Note: the PDK is modified. The flow below ran on IHP SG13G2 with a modified .lib file, in which the cells' delays, pin capacitances and power were randomly rescaled. The results are therefore not those of the original IHP SG13G2. The other PDK files (.lef, .gds, wire RC) are unchanged.

**src/rtl/wb_cmd_master.sv**
```systemverilog
// Single-outstanding Wishbone classic master: turns one command into one bus
// transaction with retry/backoff and a stall timeout, then returns a response.
module wb_cmd_master #(
   parameter int AW        = 32,
   parameter int DW        = 8,
   parameter int TIMEOUT   = 255,
   parameter int MAX_RETRY = 3
) (
   input  logic          wb_clk,
   input  logic          wb_rst_n,
   input  logic          cmd_valid,
   output logic          cmd_ready,
   input  logic          cmd_we,
   input  logic [AW-1:0] cmd_adr,
   input  logic [DW-1:0] cmd_dat,
   output logic          rsp_valid,
   input  logic          rsp_ready,
   output logic [DW-1:0] rsp_dat,
   output logic [1:0]    rsp_status,
   output logic [AW-1:0] wb_adr_o,
   output logic [DW-1:0] wb_dat_o,
   output logic          wb_we_o,
   output logic          wb_cyc_o,
   output logic          wb_stb_o,
   output logic [2:0]    wb_cti_o,
   output logic [1:0]    wb_bte_o,
   input  logic [DW-1:0] wb_dat_i,
   input  logic          wb_ack_i,
   input  logic          wb_err_i,
   input  logic          wb_rty_i,
   output logic          busy
);

   localparam int TW = (TIMEOUT > 0) ? $clog2(TIMEOUT + 1) : 1;
   localparam int RW = (MAX_RETRY > 0) ? $clog2(MAX_RETRY + 1) : 1;
   localparam logic [TW-1:0] TMO_LIMIT   = TW'(TIMEOUT);
   localparam logic [RW-1:0] RETRY_LIMIT = RW'(MAX_RETRY);

   localparam logic [1:0] ST_OK  = 2'b00;
   localparam logic [1:0] ST_ERR = 2'b01;
   localparam logic [1:0] ST_TMO = 2'b10;
   localparam logic [1:0] ST_RTY = 2'b11;

   typedef enum logic [1:0] {IDLE, BUS, BACKOFF, RESP} state_t;

   state_t        state, state_nxt;
   logic          cmd_ready_nxt;
   logic [AW-1:0] adr_nxt;
   logic [DW-1:0] dat_nxt;
   logic          we_nxt, cyc_nxt, stb_nxt;
   logic          rsp_valid_nxt;
   logic [DW-1:0] rsp_dat_nxt;
   logic [1:0]    rsp_status_nxt;
   logic [RW-1:0] retry_cnt, retry_nxt;
   logic [TW-1:0] tmo_cnt, tmo_nxt, tmo_inc;

   assign wb_cti_o = 3'b000;
   assign wb_bte_o = 2'b00;
   assign busy     = (state != IDLE);
   assign tmo_inc  = tmo_cnt + 1'b1;

   always_ff @(posedge wb_clk or negedge wb_rst_n) begin
      if (!wb_rst_n) begin
         state      <= IDLE;
         cmd_ready  <= 1'b0;
         wb_adr_o   <= '0;
         wb_dat_o   <= '0;
         wb_we_o    <= 1'b0;
         wb_cyc_o   <= 1'b0;
         wb_stb_o   <= 1'b0;
         rsp_valid  <= 1'b0;
         rsp_dat    <= '0;
         rsp_status <= ST_OK;
         retry_cnt  <= '0;
         tmo_cnt    <= '0;
      end else begin
         state      <= state_nxt;
         cmd_ready  <= cmd_ready_nxt;
         wb_adr_o   <= adr_nxt;
         wb_dat_o   <= dat_nxt;
         wb_we_o    <= we_nxt;
         wb_cyc_o   <= cyc_nxt;
         wb_stb_o   <= stb_nxt;
         rsp_valid  <= rsp_valid_nxt;
         rsp_dat    <= rsp_dat_nxt;
         rsp_status <= rsp_status_nxt;
         retry_cnt  <= retry_nxt;
         tmo_cnt    <= tmo_nxt;
      end
   end

   // Every output is computed one cycle ahead so the bus side sees only flops.
   always_comb begin
      state_nxt      = state;
      adr_nxt        = wb_adr_o;
      dat_nxt        = wb_dat_o;
      we_nxt         = wb_we_o;
      cyc_nxt        = wb_cyc_o;
      stb_nxt        = wb_stb_o;
      rsp_valid_nxt  = rsp_valid;
      rsp_dat_nxt    = rsp_dat;
      rsp_status_nxt = rsp_status;
      retry_nxt      = retry_cnt;
      tmo_nxt        = tmo_cnt;
      cmd_ready_nxt  = 1'b0;

      case (state)
         IDLE: begin
            if (cmd_valid && cmd_ready) begin
               adr_nxt   = cmd_adr;
               dat_nxt   = cmd_dat;
               we_nxt    = cmd_we;
               cyc_nxt   = 1'b1;
               stb_nxt   = 1'b1;
               retry_nxt = '0;
               tmo_nxt   = '0;
               state_nxt = BUS;
            end
         end
         BUS: begin
            if (wb_stb_o) begin
               if (wb_ack_i) begin
                  rsp_dat_nxt    = wb_we_o ? '0 : wb_dat_i;
                  rsp_status_nxt = ST_OK;
                  rsp_valid_nxt  = 1'b1;
                  cyc_nxt        = 1'b0;
                  stb_nxt        = 1'b0;
                  state_nxt      = RESP;
               end else if (wb_err_i) begin
                  rsp_dat_nxt    = '0;
                  rsp_status_nxt = ST_ERR;
                  rsp_valid_nxt  = 1'b1;
                  cyc_nxt        = 1'b0;
                  stb_nxt        = 1'b0;
                  state_nxt      = RESP;
               end else if (wb_rty_i) begin
                  cyc_nxt = 1'b0;
                  stb_nxt = 1'b0;
                  if (retry_cnt < RETRY_LIMIT) begin
                     retry_nxt = retry_cnt + 1'b1;
                     state_nxt = BACKOFF;
                  end else begin
                     rsp_dat_nxt    = '0;
                     rsp_status_nxt = ST_RTY;
                     rsp_valid_nxt  = 1'b1;
                     state_nxt      = RESP;
                  end
               end else if (tmo_inc == TMO_LIMIT) begin
                  rsp_dat_nxt    = '0;
                  rsp_status_nxt = ST_TMO;
                  rsp_valid_nxt  = 1'b1;
                  cyc_nxt        = 1'b0;
                  stb_nxt        = 1'b0;
                  state_nxt      = RESP;
               end else begin
                  tmo_nxt = tmo_inc;
               end
            end
         end
         BACKOFF: begin
            cyc_nxt   = 1'b1;
            stb_nxt   = 1'b1;
            tmo_nxt   = '0;
            state_nxt = BUS;
         end
         RESP: begin
            if (rsp_ready) begin
               rsp_valid_nxt = 1'b0;
               state_nxt     = IDLE;
            end
         end
         default: state_nxt = IDLE;
      endcase

      // Ready is registered, so it follows the state we are about to enter.
      cmd_ready_nxt = (state_nxt == IDLE);
   end

endmodule

```
**config.mk**
```make
export PLATFORM = ihp-sg13g2
export DESIGN_NAME = wb_cmd_master
export DESIGN_NICKNAME = d
export VERILOG_FILES = /design/src/rtl/wb_cmd_master.sv
export SDC_FILE = /design/constraint.sdc
export NUM_CORES = 1
export LEC_CHECK = 0
export ABC_AREA = 1
export BUFFER_PORTS_ARGS = -buffer_cell sg13g2_buf_2
export CORE_ASPECT_RATIO = 1.5
export CORE_MARGIN = 20
export CORE_UTILIZATION = 54
export DETAILED_ROUTE_END_ITERATION = 10
export GPL_ROUTABILITY_DRIVEN = 0
export LIB_FILES = /design/modified/sg13g2_stdcell_typ_1p20V_25C.lib
export MAX_ROUTING_LAYER = Metal4
export PLACE_DENSITY = 0.87
export SYNTH_ARGS = -nofsm -noshare
export SYNTH_HDL_FRONTEND = slang
export SYNTH_SLANG_ARGS = --single-unit
```
**constraint.sdc**
```tcl
create_clock -name wb_clk -period 2.2 [get_ports wb_clk]
set_input_delay 0.66 -clock wb_clk [delete_from_list [all_inputs] [get_ports wb_clk]]
set_output_delay 0.66 -clock wb_clk [all_outputs]
set_load 0.03 [all_outputs]
```
**ihp-sg13g2_excerpts/config.mk**
```make
# Excerpt of ihp-sg13g2/config.mk
# A value set with ?= is a default, which the design's own settings replace.
export DONT_USE_CELLS += \
sg13g2_lgcp_1 \
sg13g2_sighold \
sg13g2_slgcp_1 \
sg13g2_dfrbp_2
export MIN_ROUTING_LAYER    ?= Metal2
export MAX_ROUTING_LAYER    ?= Metal5
```
**ihp-sg13g2_excerpts/tech.lef**
```lef
# Excerpt of ihp-sg13g2/lef/sg13g2_tech.lef
LAYER Metal2
  TYPE ROUTING ;
  DIRECTION VERTICAL ;
  PITCH 0.48 ;
  WIDTH 0.20 ;
END Metal2
LAYER Metal3
  TYPE ROUTING ;
  DIRECTION HORIZONTAL ;
  PITCH 0.42 ;
  WIDTH 0.20 ;
END Metal3
LAYER Metal4
  TYPE ROUTING ;
  DIRECTION VERTICAL ;
  PITCH 0.48 ;
  WIDTH 0.20 ;
END Metal4
LAYER Metal5
  TYPE ROUTING ;
  DIRECTION HORIZONTAL ;
  PITCH 0.42 ;
  WIDTH 0.20 ;
END Metal5
# Excerpt of ihp-sg13g2/lef/sg13g2_stdcell.lef
SITE CoreSite
  CLASS CORE ;
  SIZE 0.48 BY 3.78 ;
END CoreSite
```
**ihp-sg13g2_excerpts/setRC.tcl**
```tcl
# Excerpt of ihp-sg13g2/setRC.tcl
# Resistance in kohm and capacitance in pF, per um of wire. Final timing uses extracted values instead.
set_layer_rc -layer Metal2 -resistance 2.53519E-03 -capacitance 1.69121E-04
set_layer_rc -layer Metal3 -resistance 1.54329E-03 -capacitance 1.82832E-04
set_layer_rc -layer Metal4 -resistance 6.31424E-04 -capacitance 1.66454E-04
set_layer_rc -layer Metal5 -resistance 6.84051E-04 -capacitance 8.57431E-05
set_wire_rc -signal -resistance 2.07259E-03 -capacitance 1.73072E-04
set_wire_rc -clock -resistance 2.48603E-03 -capacitance 1.44812E-04
```
**ihp-sg13g2_excerpts/modified/cells.lib**
```liberty
/* modified .lib (not the original values) */
/* An excerpt, not the whole library; the values are the modified ones that the flow read. Cells:
   for some kinds of gate, the type with the most total area after synthesis (run 1). Some cells of
   the worst setup path after layout (run 1) are included. Delay tables are given for some arcs of
   that path, cut to the rows and columns near its slews and loads. The other tables are samples,
   cut to their first index points. Other cells, attributes and tables are omitted. */
/* /design/modified/sg13g2_stdcell_typ_1p20V_25C.lib (modified) */
library (sg13g2_stdcell_typ_1p20V_25C) {
  delay_model : table_lookup;
  capacitive_load_unit (1,pf);
  leakage_power_unit : "1pW";
  time_unit : "1ns";
  voltage_unit : "1V";
  input_threshold_pct_fall : 50;
  input_threshold_pct_rise : 50;
  nom_voltage : 1.2;
  output_threshold_pct_fall : 50;
  output_threshold_pct_rise : 50;
  slew_lower_threshold_pct_fall : 20;
  slew_lower_threshold_pct_rise : 20;
  slew_upper_threshold_pct_fall : 80;
  slew_upper_threshold_pct_rise : 80;
  power_lut_template (POWER_7x7ds1) {
    variable_1 : input_transition_time;
    variable_2 : total_output_net_capacitance;
  }
  lu_table_template (TIMING_DELAY_7x7ds1) {
    variable_1 : input_net_transition;
    variable_2 : total_output_net_capacitance;
  }
  power_lut_template (passive_POWER_7x1ds1) {
    variable_1 : input_transition_time;
  }
  cell (sg13g2_a21oi_1) {
    area : 9.072;
    cell_leakage_power : 65.2519;
    pin (Y) {
      direction : "output";
      function : "!((A1*A2)+B1)";
      timing () {
        related_pin : "A1";
        timing_sense : negative_unate;
        timing_type : combinational;
        cell_rise (TIMING_DELAY_7x7ds1) {
          index_1 ("0.0186, 0.0966, 0.174");
          index_2 ("0.001, 0.0234, 0.039");
          values ( \
            "0.0356518, 0.135814, 0.204239", \
            "0.0552123, 0.160483, 0.22923", \
            "0.0659198, 0.181224, 0.250846" \
          );
        }
      }
    }
    pin (A1) {
      direction : "input";
      capacitance : 0.00217002;
    }
    pin (A2) {
      direction : "input";
      capacitance : 0.00219563;
    }
    pin (B1) {
      direction : "input";
      capacitance : 0.00207237;
    }
  }
  cell (sg13g2_and2_1) {
    area : 9.072;
    cell_leakage_power : 75.6855;
    pin (X) {
      direction : "output";
      function : "(A*B)";
      timing () {
        related_pin : "A";
        timing_sense : positive_unate;
        timing_type : combinational;
        cell_rise (TIMING_DELAY_7x7ds1) {
          index_1 ("0.0186, 0.0966");
          index_2 ("0.001, 0.0234");
          values ( \
            "0.0417674, 0.0851017", \
            "0.0620469, 0.105994" \
          );
        }
      }
    }
    pin (A) {
      direction : "input";
      capacitance : 0.00193235;
    }
    pin (B) {
      direction : "input";
      capacitance : 0.00192745;
    }
  }
  cell (sg13g2_buf_2) {
    area : 9.072;
    cell_leakage_power : 108.927;
    pin (X) {
      direction : "output";
      function : "A";
      timing () {
        related_pin : "A";
        timing_sense : positive_unate;
        timing_type : combinational;
        cell_fall (TIMING_DELAY_7x7ds1) {
          index_1 ("0.0186, 0.0966");
          index_2 ("0.001, 0.0468");
          values ( \
            "0.0531115, 0.106634", \
            "0.084676, 0.13933" \
          );
        }
      }
    }
    pin (A) {
      direction : "input";
      capacitance : 0.00288119;
    }
  }
  cell (sg13g2_dfrbpq_1) {
    area : 48.9888;
    cell_leakage_power : 464.57;
    pin (Q) {
      direction : "output";
      function : "IQ";
      timing () {
        related_pin : "CLK";
        timing_sense : non_unate;
        timing_type : rising_edge;
        cell_fall (TIMING_DELAY_7x7ds1) {
          index_1 ("0.0186, 0.0966");
          index_2 ("0.001, 0.0234");
          values ( \
            "0.140399, 0.190297", \
            "0.174624, 0.224636" \
          );
        }
      }
    }
    pin (CLK) {
      direction : "input";
      capacitance : 0.00238192;
      internal_power () {
        rise_power (passive_POWER_7x1ds1) {
          index_1 ("0.0186, 0.0966, 0.174");
          values ( \
            "0.00938978, 0.00906142, 0.00908386" \
          );
        }
      }
    }
    pin (D) {
      direction : "input";
      capacitance : 0.00122087;
    }
    pin (RESET_B) {
      direction : "input";
      capacitance : 0.00437453;
    }
    ff (IQ,IQN) {
      clear : "RESET_B'";
      clocked_on : "CLK";
      next_state : "D";
    }
  }
  cell (sg13g2_inv_1) {
    area : 5.4432;
    cell_leakage_power : 42.2121;
    pin (Y) {
      direction : "output";
      function : "!(A)";
      timing () {
        related_pin : "A";
        timing_sense : negative_unate;
        timing_type : combinational;
        cell_rise (TIMING_DELAY_7x7ds1) {
          index_1 ("0.0186, 0.0966, 0.174");
          index_2 ("0.001, 0.0234, 0.039");
          values ( \
            "0.0195365, 0.0806521, 0.12173", \
            "0.0378417, 0.12101, 0.163725", \
            "0.0469863, 0.152978, 0.200675" \
          );
        }
      }
    }
    pin (A) {
      direction : "input";
      capacitance : 0.00295347;
    }
  }
  cell (sg13g2_mux2_1) {
    area : 18.144;
    cell_leakage_power : 179.827;
    pin (X) {
      direction : "output";
      function : "(!S*A0)+(S*A1)";
      timing () {
        related_pin : "A0";
        timing_sense : positive_unate;
        timing_type : combinational;
        cell_rise (TIMING_DELAY_7x7ds1) {
          index_1 ("0.0186, 0.0966, 0.174");
          index_2 ("0.001, 0.0234, 0.039");
          values ( \
            "0.0707639, 0.134018, 0.173778", \
            "0.102573, 0.166126, 0.205972", \
            "0.12422, 0.188572, 0.228546" \
          );
        }
      }
      internal_power () {
        related_pin : "S";
        rise_power (POWER_7x7ds1) {
          index_1 ("0.0186, 0.0966");
          index_2 ("0.001, 0.0234");
          values ( \
            "0.00962138, 0.0100248", \
            "0.00952456, 0.00990753" \
          );
        }
      }
    }
    pin (A0) {
      direction : "input";
      capacitance : 0.0025303;
    }
    pin (A1) {
      direction : "input";
      capacitance : 0.002625;
    }
    pin (S) {
      direction : "input";
      capacitance : 0.00459578;
    }
  }
  cell (sg13g2_nand2_1) {
    area : 7.2576;
    cell_leakage_power : 68.2463;
    pin (Y) {
      direction : "output";
      function : "!(A*B)";
      timing () {
        related_pin : "B";
        timing_sense : negative_unate;
        timing_type : combinational;
        cell_fall (TIMING_DELAY_7x7ds1) {
          index_1 ("0.0186, 0.0966");
          index_2 ("0.001, 0.0234");
          values ( \
            "0.0329572, 0.120485", \
            "0.0561127, 0.155156" \
          );
        }
      }
    }
    pin (A) {
      direction : "input";
      capacitance : 0.00227988;
    }
    pin (B) {
      direction : "input";
      capacitance : 0.00235271;
    }
  }
  cell (sg13g2_nor2_1) {
    area : 7.2576;
    cell_leakage_power : 63.8511;
    pin (Y) {
      direction : "output";
      function : "!(A+B)";
      timing () {
        related_pin : "A";
        timing_sense : negative_unate;
        timing_type : combinational;
        cell_rise (TIMING_DELAY_7x7ds1) {
          index_1 ("0.0186, 0.0966, 0.174");
          index_2 ("0.001, 0.0234, 0.039");
          values ( \
            "0.0369142, 0.152167, 0.231172", \
            "0.0577373, 0.179555, 0.258826", \
            "0.0690518, 0.203452, 0.283735" \
          );
        }
      }
    }
    pin (A) {
      direction : "input";
      capacitance : 0.00282783;
    }
    pin (B) {
      direction : "input";
      capacitance : 0.00271473;
    }
  }
  cell (sg13g2_o21ai_1) {
    area : 9.072;
    cell_leakage_power : 146.902;
    pin (Y) {
      direction : "output";
      function : "!((A1+A2)*B1)";
      timing () {
        related_pin : "A1";
        timing_sense : negative_unate;
        timing_type : combinational;
        cell_rise (TIMING_DELAY_7x7ds1) {
          index_1 ("0.0186, 0.0966, 0.174");
          index_2 ("0.001, 0.0234, 0.039");
          values ( \
            "0.0447838, 0.14983, 0.221759", \
            "0.0638834, 0.171541, 0.24366", \
            "0.0763023, 0.190123, 0.262505" \
          );
        }
      }
      internal_power () {
        related_pin : "B1";
        rise_power (POWER_7x7ds1) {
          index_1 ("0.0186, 0.0966");
          index_2 ("0.001, 0.0234, 0.039");
          values ( \
            "0.00108747, 0.00141724, 0.00141235", \
            "0.000988987, 0.00126568, 0.00129071" \
          );
        }
      }
    }
    pin (A1) {
      direction : "input";
      capacitance : 0.00273096;
    }
    pin (A2) {
      direction : "input";
      capacitance : 0.00270589;
    }
    pin (B1) {
      direction : "input";
      capacitance : 0.0025998;
    }
  }
  cell (sg13g2_tielo) {
    area : 7.2576;
    cell_leakage_power : 58.4265;
    pin (L_LO) {
      direction : "output";
      function : "0";
    }
  }
}
```
# results with the modified .lib
Use of the excerpt's cells after synthesis (run 1)
{"cell": "dfrbpq_1", "n": 67, "area_um2": 3282.2}
{"cell": "mux2_1", "n": 41, "area_um2": 743.9}
{"cell": "o21ai_1", "n": 39, "area_um2": 353.8}
{"cell": "nand2_1", "n": 22, "area_um2": 159.7}
{"cell": "inv_1", "n": 23, "area_um2": 125.2}
{"cell": "nor2_1", "n": 14, "area_um2": 101.6}
{"cell": "a21oi_1", "n": 10, "area_um2": 90.7}
{"cell": "buf_2", "n": 6, "area_um2": 54.4}
{"cell": "and2_1", "n": 3, "area_um2": 27.2}
{"cell": "tielo", "n": 1, "area_um2": 7.3}
{"cell": "types not in the excerpt (16)", "n": 30, "area_um2": 306.6}
{"cell": "total", "n": 256, "area_um2": 5252.7}

Worst setup path after layout (run 1), arc by arc
With extracted wires. A load is pins plus wire; the timer also models wire resistance, so a delay can differ from the table's value at that load.
{"block": "layout_path_start", "kind": "register -> output", "launch_clock_arrival_ns": 0.2906}
{"cell": "dfrbpq_1", "arc": "CLK->Q", "edge_in_out": "rise->fall", "input_wire_delay_ns": 0.0000, "in_slew_ns": 0.0276, "load_pF": 0.0130, "cell_delay_ns": 0.1709}
{"cell": "inv_1", "arc": "A->Y", "edge_in_out": "fall->rise", "input_wire_delay_ns": 0.0001, "in_slew_ns": 0.0437, "load_pF": 0.0110, "cell_delay_ns": 0.0557}
{"cell": "nand2_1", "arc": "B->Y", "edge_in_out": "rise->fall", "input_wire_delay_ns": 0.0001, "in_slew_ns": 0.0522, "load_pF": 0.0101, "cell_delay_ns": 0.0803}
{"cell": "buf_2", "arc": "A->X", "edge_in_out": "fall->fall", "input_wire_delay_ns": 0.0002, "in_slew_ns": 0.0654, "load_pF": 0.0356, "cell_delay_ns": 0.1124}
{"block": "layout_capture", "t_arrival_ns": 0.7110, "required_time_ns": 1.5400, "slack_ns": 0.8290}

# results with the modified .lib
==> metrics list, run 1 <==
* Synth unique cells: 26
* PD cells: 637 mW/mm2
- The max-slew violation count came to 0.
* Synthesis-to-finish area growth: 29.8%
- Along the worst path, the maximum fanout reaches 3.
- Yosys attributes the largest share of cell area to sg13g2_dfrbpq_1 (62%), sg13g2_mux2_1 (14%), sg13g2_o21ai_1 (6.7%), sg13g2_nand2_1 (3.0%), sg13g2_inv_1 (2.4%).
* Total power: 4.35 mW
* Cells along the critical path: inv_1, nand2_1, buf_2
- Summing the areas of all compound-gate instances in the mapped netlist gives about 9.3% of the synthesized area.
* Via count: approximately 2,200
- Kind of cell with the highest combined delay on the critical path: flip-flops
- The number of antenna diodes in the final layout is 0.
- The portion of synthesized area spent on multiplexers is between 10% and 20%.
* Area occupied by multi-input gates: 0.00171 mm2
* Number of storage elements in the synthesis netlist: 67
* Number of global-route vias before repair: approximately 2,400
* Deepest clock path buffer count: 2
- After synthesis, flip-flops and latches occupy 62.5% of the total area.
- For the pin with the worst max-slew slack, the measured transition is 247 ps.
* Total iterations of the first detailed-routing run: 4
- Once detail routing completed, the nets flagged for antenna violations numbered 0.
- Library cell contributing the largest single delay on the critical path: sg13g2_dfrbpq_1
* Outcome: complete, but fails checks
- In the final layout, flip-flops and latches occupy ~0.0033 mm2.
- Setup violations remaining at the end of the flow were counted as 0.
- The checks that failed: fanout limit.
* Leading register cell type out of synthesis: sg13g2_dfrbpq_1
- Placed wire-length estimate after detailed placement: around 8.9 mm
- Synthesized-area fraction occupied by and/or/nand/nor cells: 9.08%
* Count of buffering cells on the critical path with inverters included: 2
- Number of DRC markers after the initial detailed-route iteration: between 100 and 150
- Clock root buffer: sg13g2_buf_4
- Final TNS setup: 0 ps
* Remaining Overflow, GRT: 0
* Clock-pin slew of the registers on the worst-case setup and hold paths: 30 ps
* Crit path depth: 3
- Synthesis produced a netlist whose cell count is 256.
* Row cnt: 31
- On the final layout, the worst clock skew is between 2 and 3 ps.
- sg13g2_dfrbpq_1 is the most common cell in the netlist.
- Dividing the synthesized area by the synthesized cell count gives between 20 and 25 um2.
- Clock latency on the worst-skew pair, taken at its later pin, is roughly 290 ps.
* Clk sink count: 67
* Number of warning messages in the yosys log: 1
* Setup bufs post-CTS: 0
- Number of max-fanout violations in the final report: 1
- Initial cell density of the core: approximately 56%
* Static leakage: ~190 nW
- Pre-CTS WS: around 630 ps
* Die Outline Area: 0.0194 mm2
- Routed length per instance: ~27 um
- Post-detailed-route DRC marker count: 0
- TritonCTS built the clock tree.
* Largest family of logic cells by synthesized area: multiplexers
- The final layout contains roughly 450 nets.
- Number of cells on the worst reg-to-reg path: 8
- First-pass GRT wire length: approximately 17 mm
- The floorplan step set the die width to around 120 um.
* Number of buffers added on ports: roughly 110
* Layout cell share with drive strength beyond 1: between 30% and 40%
* Filler cell count in the final layout: about 420
- In this run the count of I/O pins placed on the die edge is about 120.
- Most frequent cells after synthesis: sg13g2_dfrbpq_1 (67), sg13g2_mux2_1 (41), sg13g2_o21ai_1 (39)
* Final Core Density: between 70% and 80%
- Critical setup path kind: flop to primary output
- The tightest min-delay check is of the flop to flop type.
* Min Clock Period, post-route: about 1400 ps
* Final wirelength: 11.0 mm
- Setup slack of the critical path after layout: 829 ps
* Max capacitance violation total: 0
- Worst stage delay on the critical path: 170 ps
- Peak supply drop: 0.00461 V
- The initial antenna violation count is 0.
- Core Area: between 0.009 and 0.01 mm2
- Total of cells resized after clock tree synthesis: 0
- Proportion of netlist area held by the largest area contributor: a little over three fifths
- Library cell occupying the most area in the post-synthesis netlist: sg13g2_dfrbpq_1
- Data arrives at the worst endpoint at 710 ps.
- RSZ-0062 raised after global routing: false
- Headroom to the max-slew limit came out at around nine tenths.
- Maximum number of pins on one net before global-route repair: 17
* Final critical-path share of the clock period: 62.3%
- Routed vias/inst: ~5.5
- Data on the critical path is required at its endpoint by 1540 ps.
- STA classifies the critical path startpoint as a flop.
- Synthesized area: 0.00525 mm2
- Final hold violations: 0
* Maximum frequency from static timing analysis: roughly 0.73 GHz
- Height of the die: around 160 um
- Of the total synthesized cell area, the portion taken by XOR and XNOR cells is 0%.
- Worst hold path cell count: 2
- H-tree level count: 4
* Number of buffers inserted during clock tree synthesis: 17
- The worst setup path is captured at a primary output.
- Hold repair after CTS inserted 0 buffers.
* Well Taps: 0
* Gr usage total: 11.3%
-- metrics by stage --
stage	hold WS, ps	instances	cell area, um2
3_5_place_dp	230	379	6330
6_report	237	409	6820
4_1_cts	237	409	6820
5_1_grt	251	409	6820
2_1_floorplan	228	260	5280
3_3_place_gp	227	379	6330
-- where the power goes --
| part | internal (mW) | switching, mW | total [mW] |
|---|---|---|---|
| clock network | 0.397 | 0.324 | 0.721 |
| registers | 2.04 | 0.185 | 2.23 |
| logic | 0.500 | 0.899 | 1.40 |
| total | 2.94 | 1.41 | 4.35 |
-- registers in the layout (all words and copies together), names as in the netlist --
signal	flops
cmd_ready	1
retry_cnt	2
rsp_dat	8
rsp_status	2
rsp_valid	1
state	2
tmo_cnt	8
wb_adr_o	32
wb_cyc_o	1
wb_dat_o	8
wb_stb_o	1
wb_we_o	1
-- layout make-up --
| type | count | share of cell area (%) |
|---|---|---|
| Sequential cell | 67 | 48.1 |
| Tie cell | 5 | 0.532 |
| Clock buffer | 30 | 7.13 |
| Inverter | 25 | 2.10 |
| Multi-Input combinational cell | 150 | 25.0 |
| Timing Repair Buffer | 132 | 17.1 |
-- worst paths after layout --
kind	start	end	slack, ps
setup / recovery	state[1]	busy	830
hold / removal	rsp_status[0]	rsp_status[0]	240
setup reg to reg	tmo_cnt[0]	wb_cyc_o	1070
hold reg to reg	rsp_status[0]	rsp_status[0]	240
max in group asynchronous	wb_rst_n	rsp_dat[3]	1120
min in group asynchronous	wb_rst_n	wb_adr_o[28]	560
-- routing by layer --
metal | GRT usage, % | up-vias | part of all wire, % | wire [um]
Metal4 | 0 | 0 | 2.7 | 293
Metal2 | 22.6 | 991 | 58 | 6360
Metal1 | - | 1202 | - | -
Metal3 | 11.2 | 54 | 39 | 4330
Metal5 | - | - | 0 | 0
-- worst min-delay path, stage by stage, from the launching register on --
cell and delay, ps:
sg13g2_dfrbpq_1 160, sg13g2_o21ai_1 30, sg13g2_o21ai_1 20
-- kinds of logic (layout without fill, tap and decap cells) --
logic type | Yosys count | count (layout)
mux | 41 | 41
other cells | 1 | 5
compound gates | 52 | 52
simple gates | 57 | 57
buf+inv | 38 | 187
flops | 67 | 67
-- cell usage in the layout, fill, tap and decap left out --
master,count
sg13g2_dfrbpq_1,67
sg13g2_mux2_1,41
sg13g2_nand3_1,3
sg13g2_o21ai_1,39
sg13g2_inv_4,1
sg13g2_nand2_1,22
sg13g2_buf_2,113
sg13g2_nand2b_1,2
sg13g2_nand4_1,1
sg13g2_and2_1,3
sg13g2_inv_1,23
sg13g2_nand2_2,3
sg13g2_nor4_1,1
sg13g2_nor2b_1,1
sg13g2_a21oi_1,10
sg13g2_and3_1,1
sg13g2_tielo,5
sg13g2_nor2_1,14
sg13g2_nor3_2,1
sg13g2_inv_2,1
sg13g2_nor3_1,2
sg13g2_buf_8,16
sg13g2_buf_4,1
sg13g2_a21o_1,1
sg13g2_a21oi_2,2
sg13g2_nor2_2,3
sg13g2_buf_1,32
Power figures use the tool's default switching activity.
==> inputs of run 2 (changes only) <==
- CORE_UTILIZATION: 54 -> 50
- PLACE_DENSITY: 0.87 -> 0.82
- clock period: 2.2 -> 1.3 ns (I/O delays scaled with it)
# results with the modified .lib
==> run 2 against run 1 <==
  * The flow still finishes with violations (fanout limit)
  * Via count grew 2.0%
  * Clock skew up 3.3 ps
  * Die area increased by 5.6%
  * Clock power is 72% higher
  * Critical endpoint is now tmo_cnt[2]
  * Highest routed layer unchanged
==> metrics list, run 2 (synthesis gave the netlist of run 1 again) <==
- Outcome: complete, but fails checks
- The final reports fail on fanout limit.
- First-pass GRT wire length: 16.7 mm (unchanged)
* Number of placed I/O pins: 117 (unchanged)
- Combinational fraction of design power: 32.6% (+0.4 points)
- Of the available clock period, the critical path in the final layout requires between 80 and 90%.
- The final-layout setup total negative slack is 0 ps (unchanged).
- The setup slack of the most critical reg-to-reg path came to 140 ps (-930 ps).
- Number of buffers inserted for hold repair after clock tree synthesis: 0 (unchanged)
- Area occupied by multi-input gates: 0.00171 mm2 (unchanged)
* Final hold violations: 0 (unchanged)
- The first-pass iteration count of the detailed router was 4 (unchanged).
* Sw Pwr: 2.42 mW (+72%)
* Deepest clock path buffer count: 2 (unchanged)
- Number of routed nets with antenna violations: 0 (unchanged)
- The slew of the pin with the lowest slew margin came to 272 ps (+24.8 ps).
- The TritonCTS buffer count came to 17 (unchanged).
- Post-detailed-route DRC marker count: 0 (unchanged)
- The tightest min-delay check is of the flop to flop type.
- Maximum frequency from static timing analysis: about 0.86 GHz
- Row cnt: 32 (+3.2%)
- RR Startpoint: tmo_cnt[0]
* Max capacitance violation total: 0 (unchanged)
* Number of cells on the worst reg-to-reg path: 10 (+2)
* Capture point of the worst reg-to-reg path: tmo_cnt[2]
- Horiz. Die Dim: 124 um (+2.6%)
- Min Clock Period, post-route: about 1200 ps
* Number of antenna violations at the first check in global routing: 0 (unchanged)
* H-tree level count: 4 (unchanged)
* Total power: 7.42 mW (+71%)
* Commonest non-fill, non-tap cell in the layout: sg13g2_buf_2
* Count of buffering cells on the critical path with inverters included: 2 (unchanged)
- Via count: 2,292 (+2.0%)
- Layout cell share with drive strength beyond 1: 35.6% (+1.1 points)
- The path with the worst hold slack has its endpoint at rsp_dat[6].
* Proportion of power drawn by the clock network: 16.7% (about the same)
- The internal portion of total power was 5.00 mW (+70%).
* Register ranked first by flip-flop count: wb_adr_o
- Core Area: 0.0101 mm2 (+7.6%)
- Static leakage: 230 nW (+21%)
- Clock network latency to the later pin of the worst-skew pair: 300 ps (about the same)
* Number of buffers added on ports: 111 (unchanged)
- Clk sink count: 67 (unchanged)
* Kind of cell with the highest combined delay on the critical path: simple AND/OR/NAND/NOR gates
- Final wirelength: 11.5 mm (+4.6%)
- The number of max-fanout violations in the final report is 1 (unchanged).
- The share of power burned in registers came to 50.7% (-0.5 points).
* Height of the die: 166 um (+2.9%)
- The post-CTS resize count came to 0 (unchanged).
* Remaining Overflow, GRT: 0 (unchanged)
* Startpoint kind of the worst setup timing path: flop
- The largest driver fanout on the critical path is 6 (+3).
- The initial detailed-routing violation count is 99 (-22%).
- The sum of net half-perimeters after detailed placement was 9.27 mm (+4.1%).
* Number of global-route vias before repair: 2,352 (-0.38%)
- Sort of element at the end of the critical path: flop
- Filler cell count in the final layout: 474 (+14%)
- The pin count of the biggest net entering global routing came to 17 (unchanged).
* Max reg flops: 32 (unchanged)
- PD cells: 1070 mW/mm2 (+68%)
* Ant. Diodes: 0 (unchanged)
- CTS tree: done
* Highest-count cells in the layout ignoring fill and taps: sg13g2_buf_2 (120), sg13g2_dfrbpq_1 (67), sg13g2_mux2_1 (41)
- The worst-case headroom to the max-slew limit was 89.2% (-0.99 points).
- The switching portion of total power came to 32.6% (+0.25 points).
- Routed length per instance: 27.4 um (+2.1%)
- In this run the most critical hold path is launched from rsp_dat[6].
- Required time of the critical path: 1490 ps (-50 ps)
- The maximum single-stage delay on the critical path was 220 ps (+50 ps).
- The vias per cell came to 5.47 (-0.43%).
* Clock-pin slew of the registers on the worst-case setup and hold paths: 30 ps (about the same)
- Synthesis-to-finish area growth: 31.6%
- Arrival time of the worst setup path: 1350 ps (+640 ps)
- Die Outline Area: 0.0205 mm2 (+5.6%)
- The final setup violation count came to 0 (unchanged).
* Peak supply drop: 0.00969 V (+110%)
- The area taken by flip-flops and latches was 0.00328 mm2 (unchanged).
* Slew Viols, Final: 0 (unchanged)
* Clock root buffer: sg13g2_buf_4
- The number of tap instances was 0 (unchanged).
* Worst hold path cell count: 2 (unchanged)
- The effective utilization at floorplan came to 52.0% (-3.9 points).
- Critical setup path kind: flop to flop
- On the critical path, the stage with the largest delay is an instance of sg13g2_dfrbpq_1.
- Final worst clock skew: 6.28 ps (+3.28 ps)
- The critical path goes through nand2_2, nor2_2, nand4_1, and2_1, a21oi_2, nand2_2, o21ai_1, buf_2, buf_1, o21ai_1.
- The global-route usage over all layers came to 10.8% (-0.50 points).
- Count of nets after finishing: 464 (+2.2%)
- RSZ-0062 raised after global routing: false
==> run 2: repair_timing <==
item	CTS	global route
setup endpoints to repair	0	1
endpoints found under the hold margin	0	0
setup buffers	0	3
==> run 2: worst min-delay path: cells and delay by family (launching register included) <==
| family | cells | cell delay [ps] |
|---|---|---|
| DFF | 1 | 160 |
| AOI/OAI and AO/OA | 2 | 50 |
==> run 2: area by class of cell <==
cell class | instances | area share (%)
Multi-Input combinational cell | 150 | 24.7
Timing Repair Buffer | 142 | 18.2
Inverter | 25 | 2.07
Sequential cell | 67 | 47.5
Clock buffer | 30 | 7.04
Tie cell | 5 | 0.525
==> run 2: worst max-delay path by stage <==
stage | start | end | slack, ps | depth (start not counted)
finish | tmo_cnt[0] | tmo_cnt[2] | 140 | 10
global placement | cmd_valid | wb_adr_o[12] | 130 | 6
detailed placement | cmd_valid | wb_adr_o[3] | 110 | 6
global route | tmo_cnt[0] | cmd_ready | 40 | 9
CTS | tmo_cnt[0] | tmo_cnt[2] | 100 | 9
floorplan | wb_ack_i | retry_cnt[0] | 290 | 7
==> run 2: layer usage <==
metal	vias to the layer above	global-route usage, %	routed length, um
Metal4	0	0	138
Metal3	34	10.5	4410
Metal2	1038	21.9	6950
Metal1	1220	-	-
Metal5	-	-	0
==> run 2: power by group through the flow <==
| stage | clock, mW | combinational, mW | sequential [mW] |
|---|---|---|---|
| finish | 1.24 | 2.42 | 3.76 |
| global route | 1.35 | 2.60 | 3.84 |
| CTS | 1.27 | 2.44 | 3.77 |
| detailed placement | 0 | 2.43 | 3.78 |
| global placement | 0 | 2.37 | 3.75 |
| floorplan | 0 | 0.831 | 4.48 |
==> run 2: per-stage QoR <==
step	cells	instance area [um2]	hold slack [ps]	setup slack [ps]	util, %
after global placement	386	6400	227	131	63.4
after detailed placement	386	6400	230	108	63.4
after global routing	419	6910	221	42.3	68.4
final	419	6910	236	144	68.4
after floorplan	260	5280	228	290	-
after CTS	416	6890	222	102	68.2
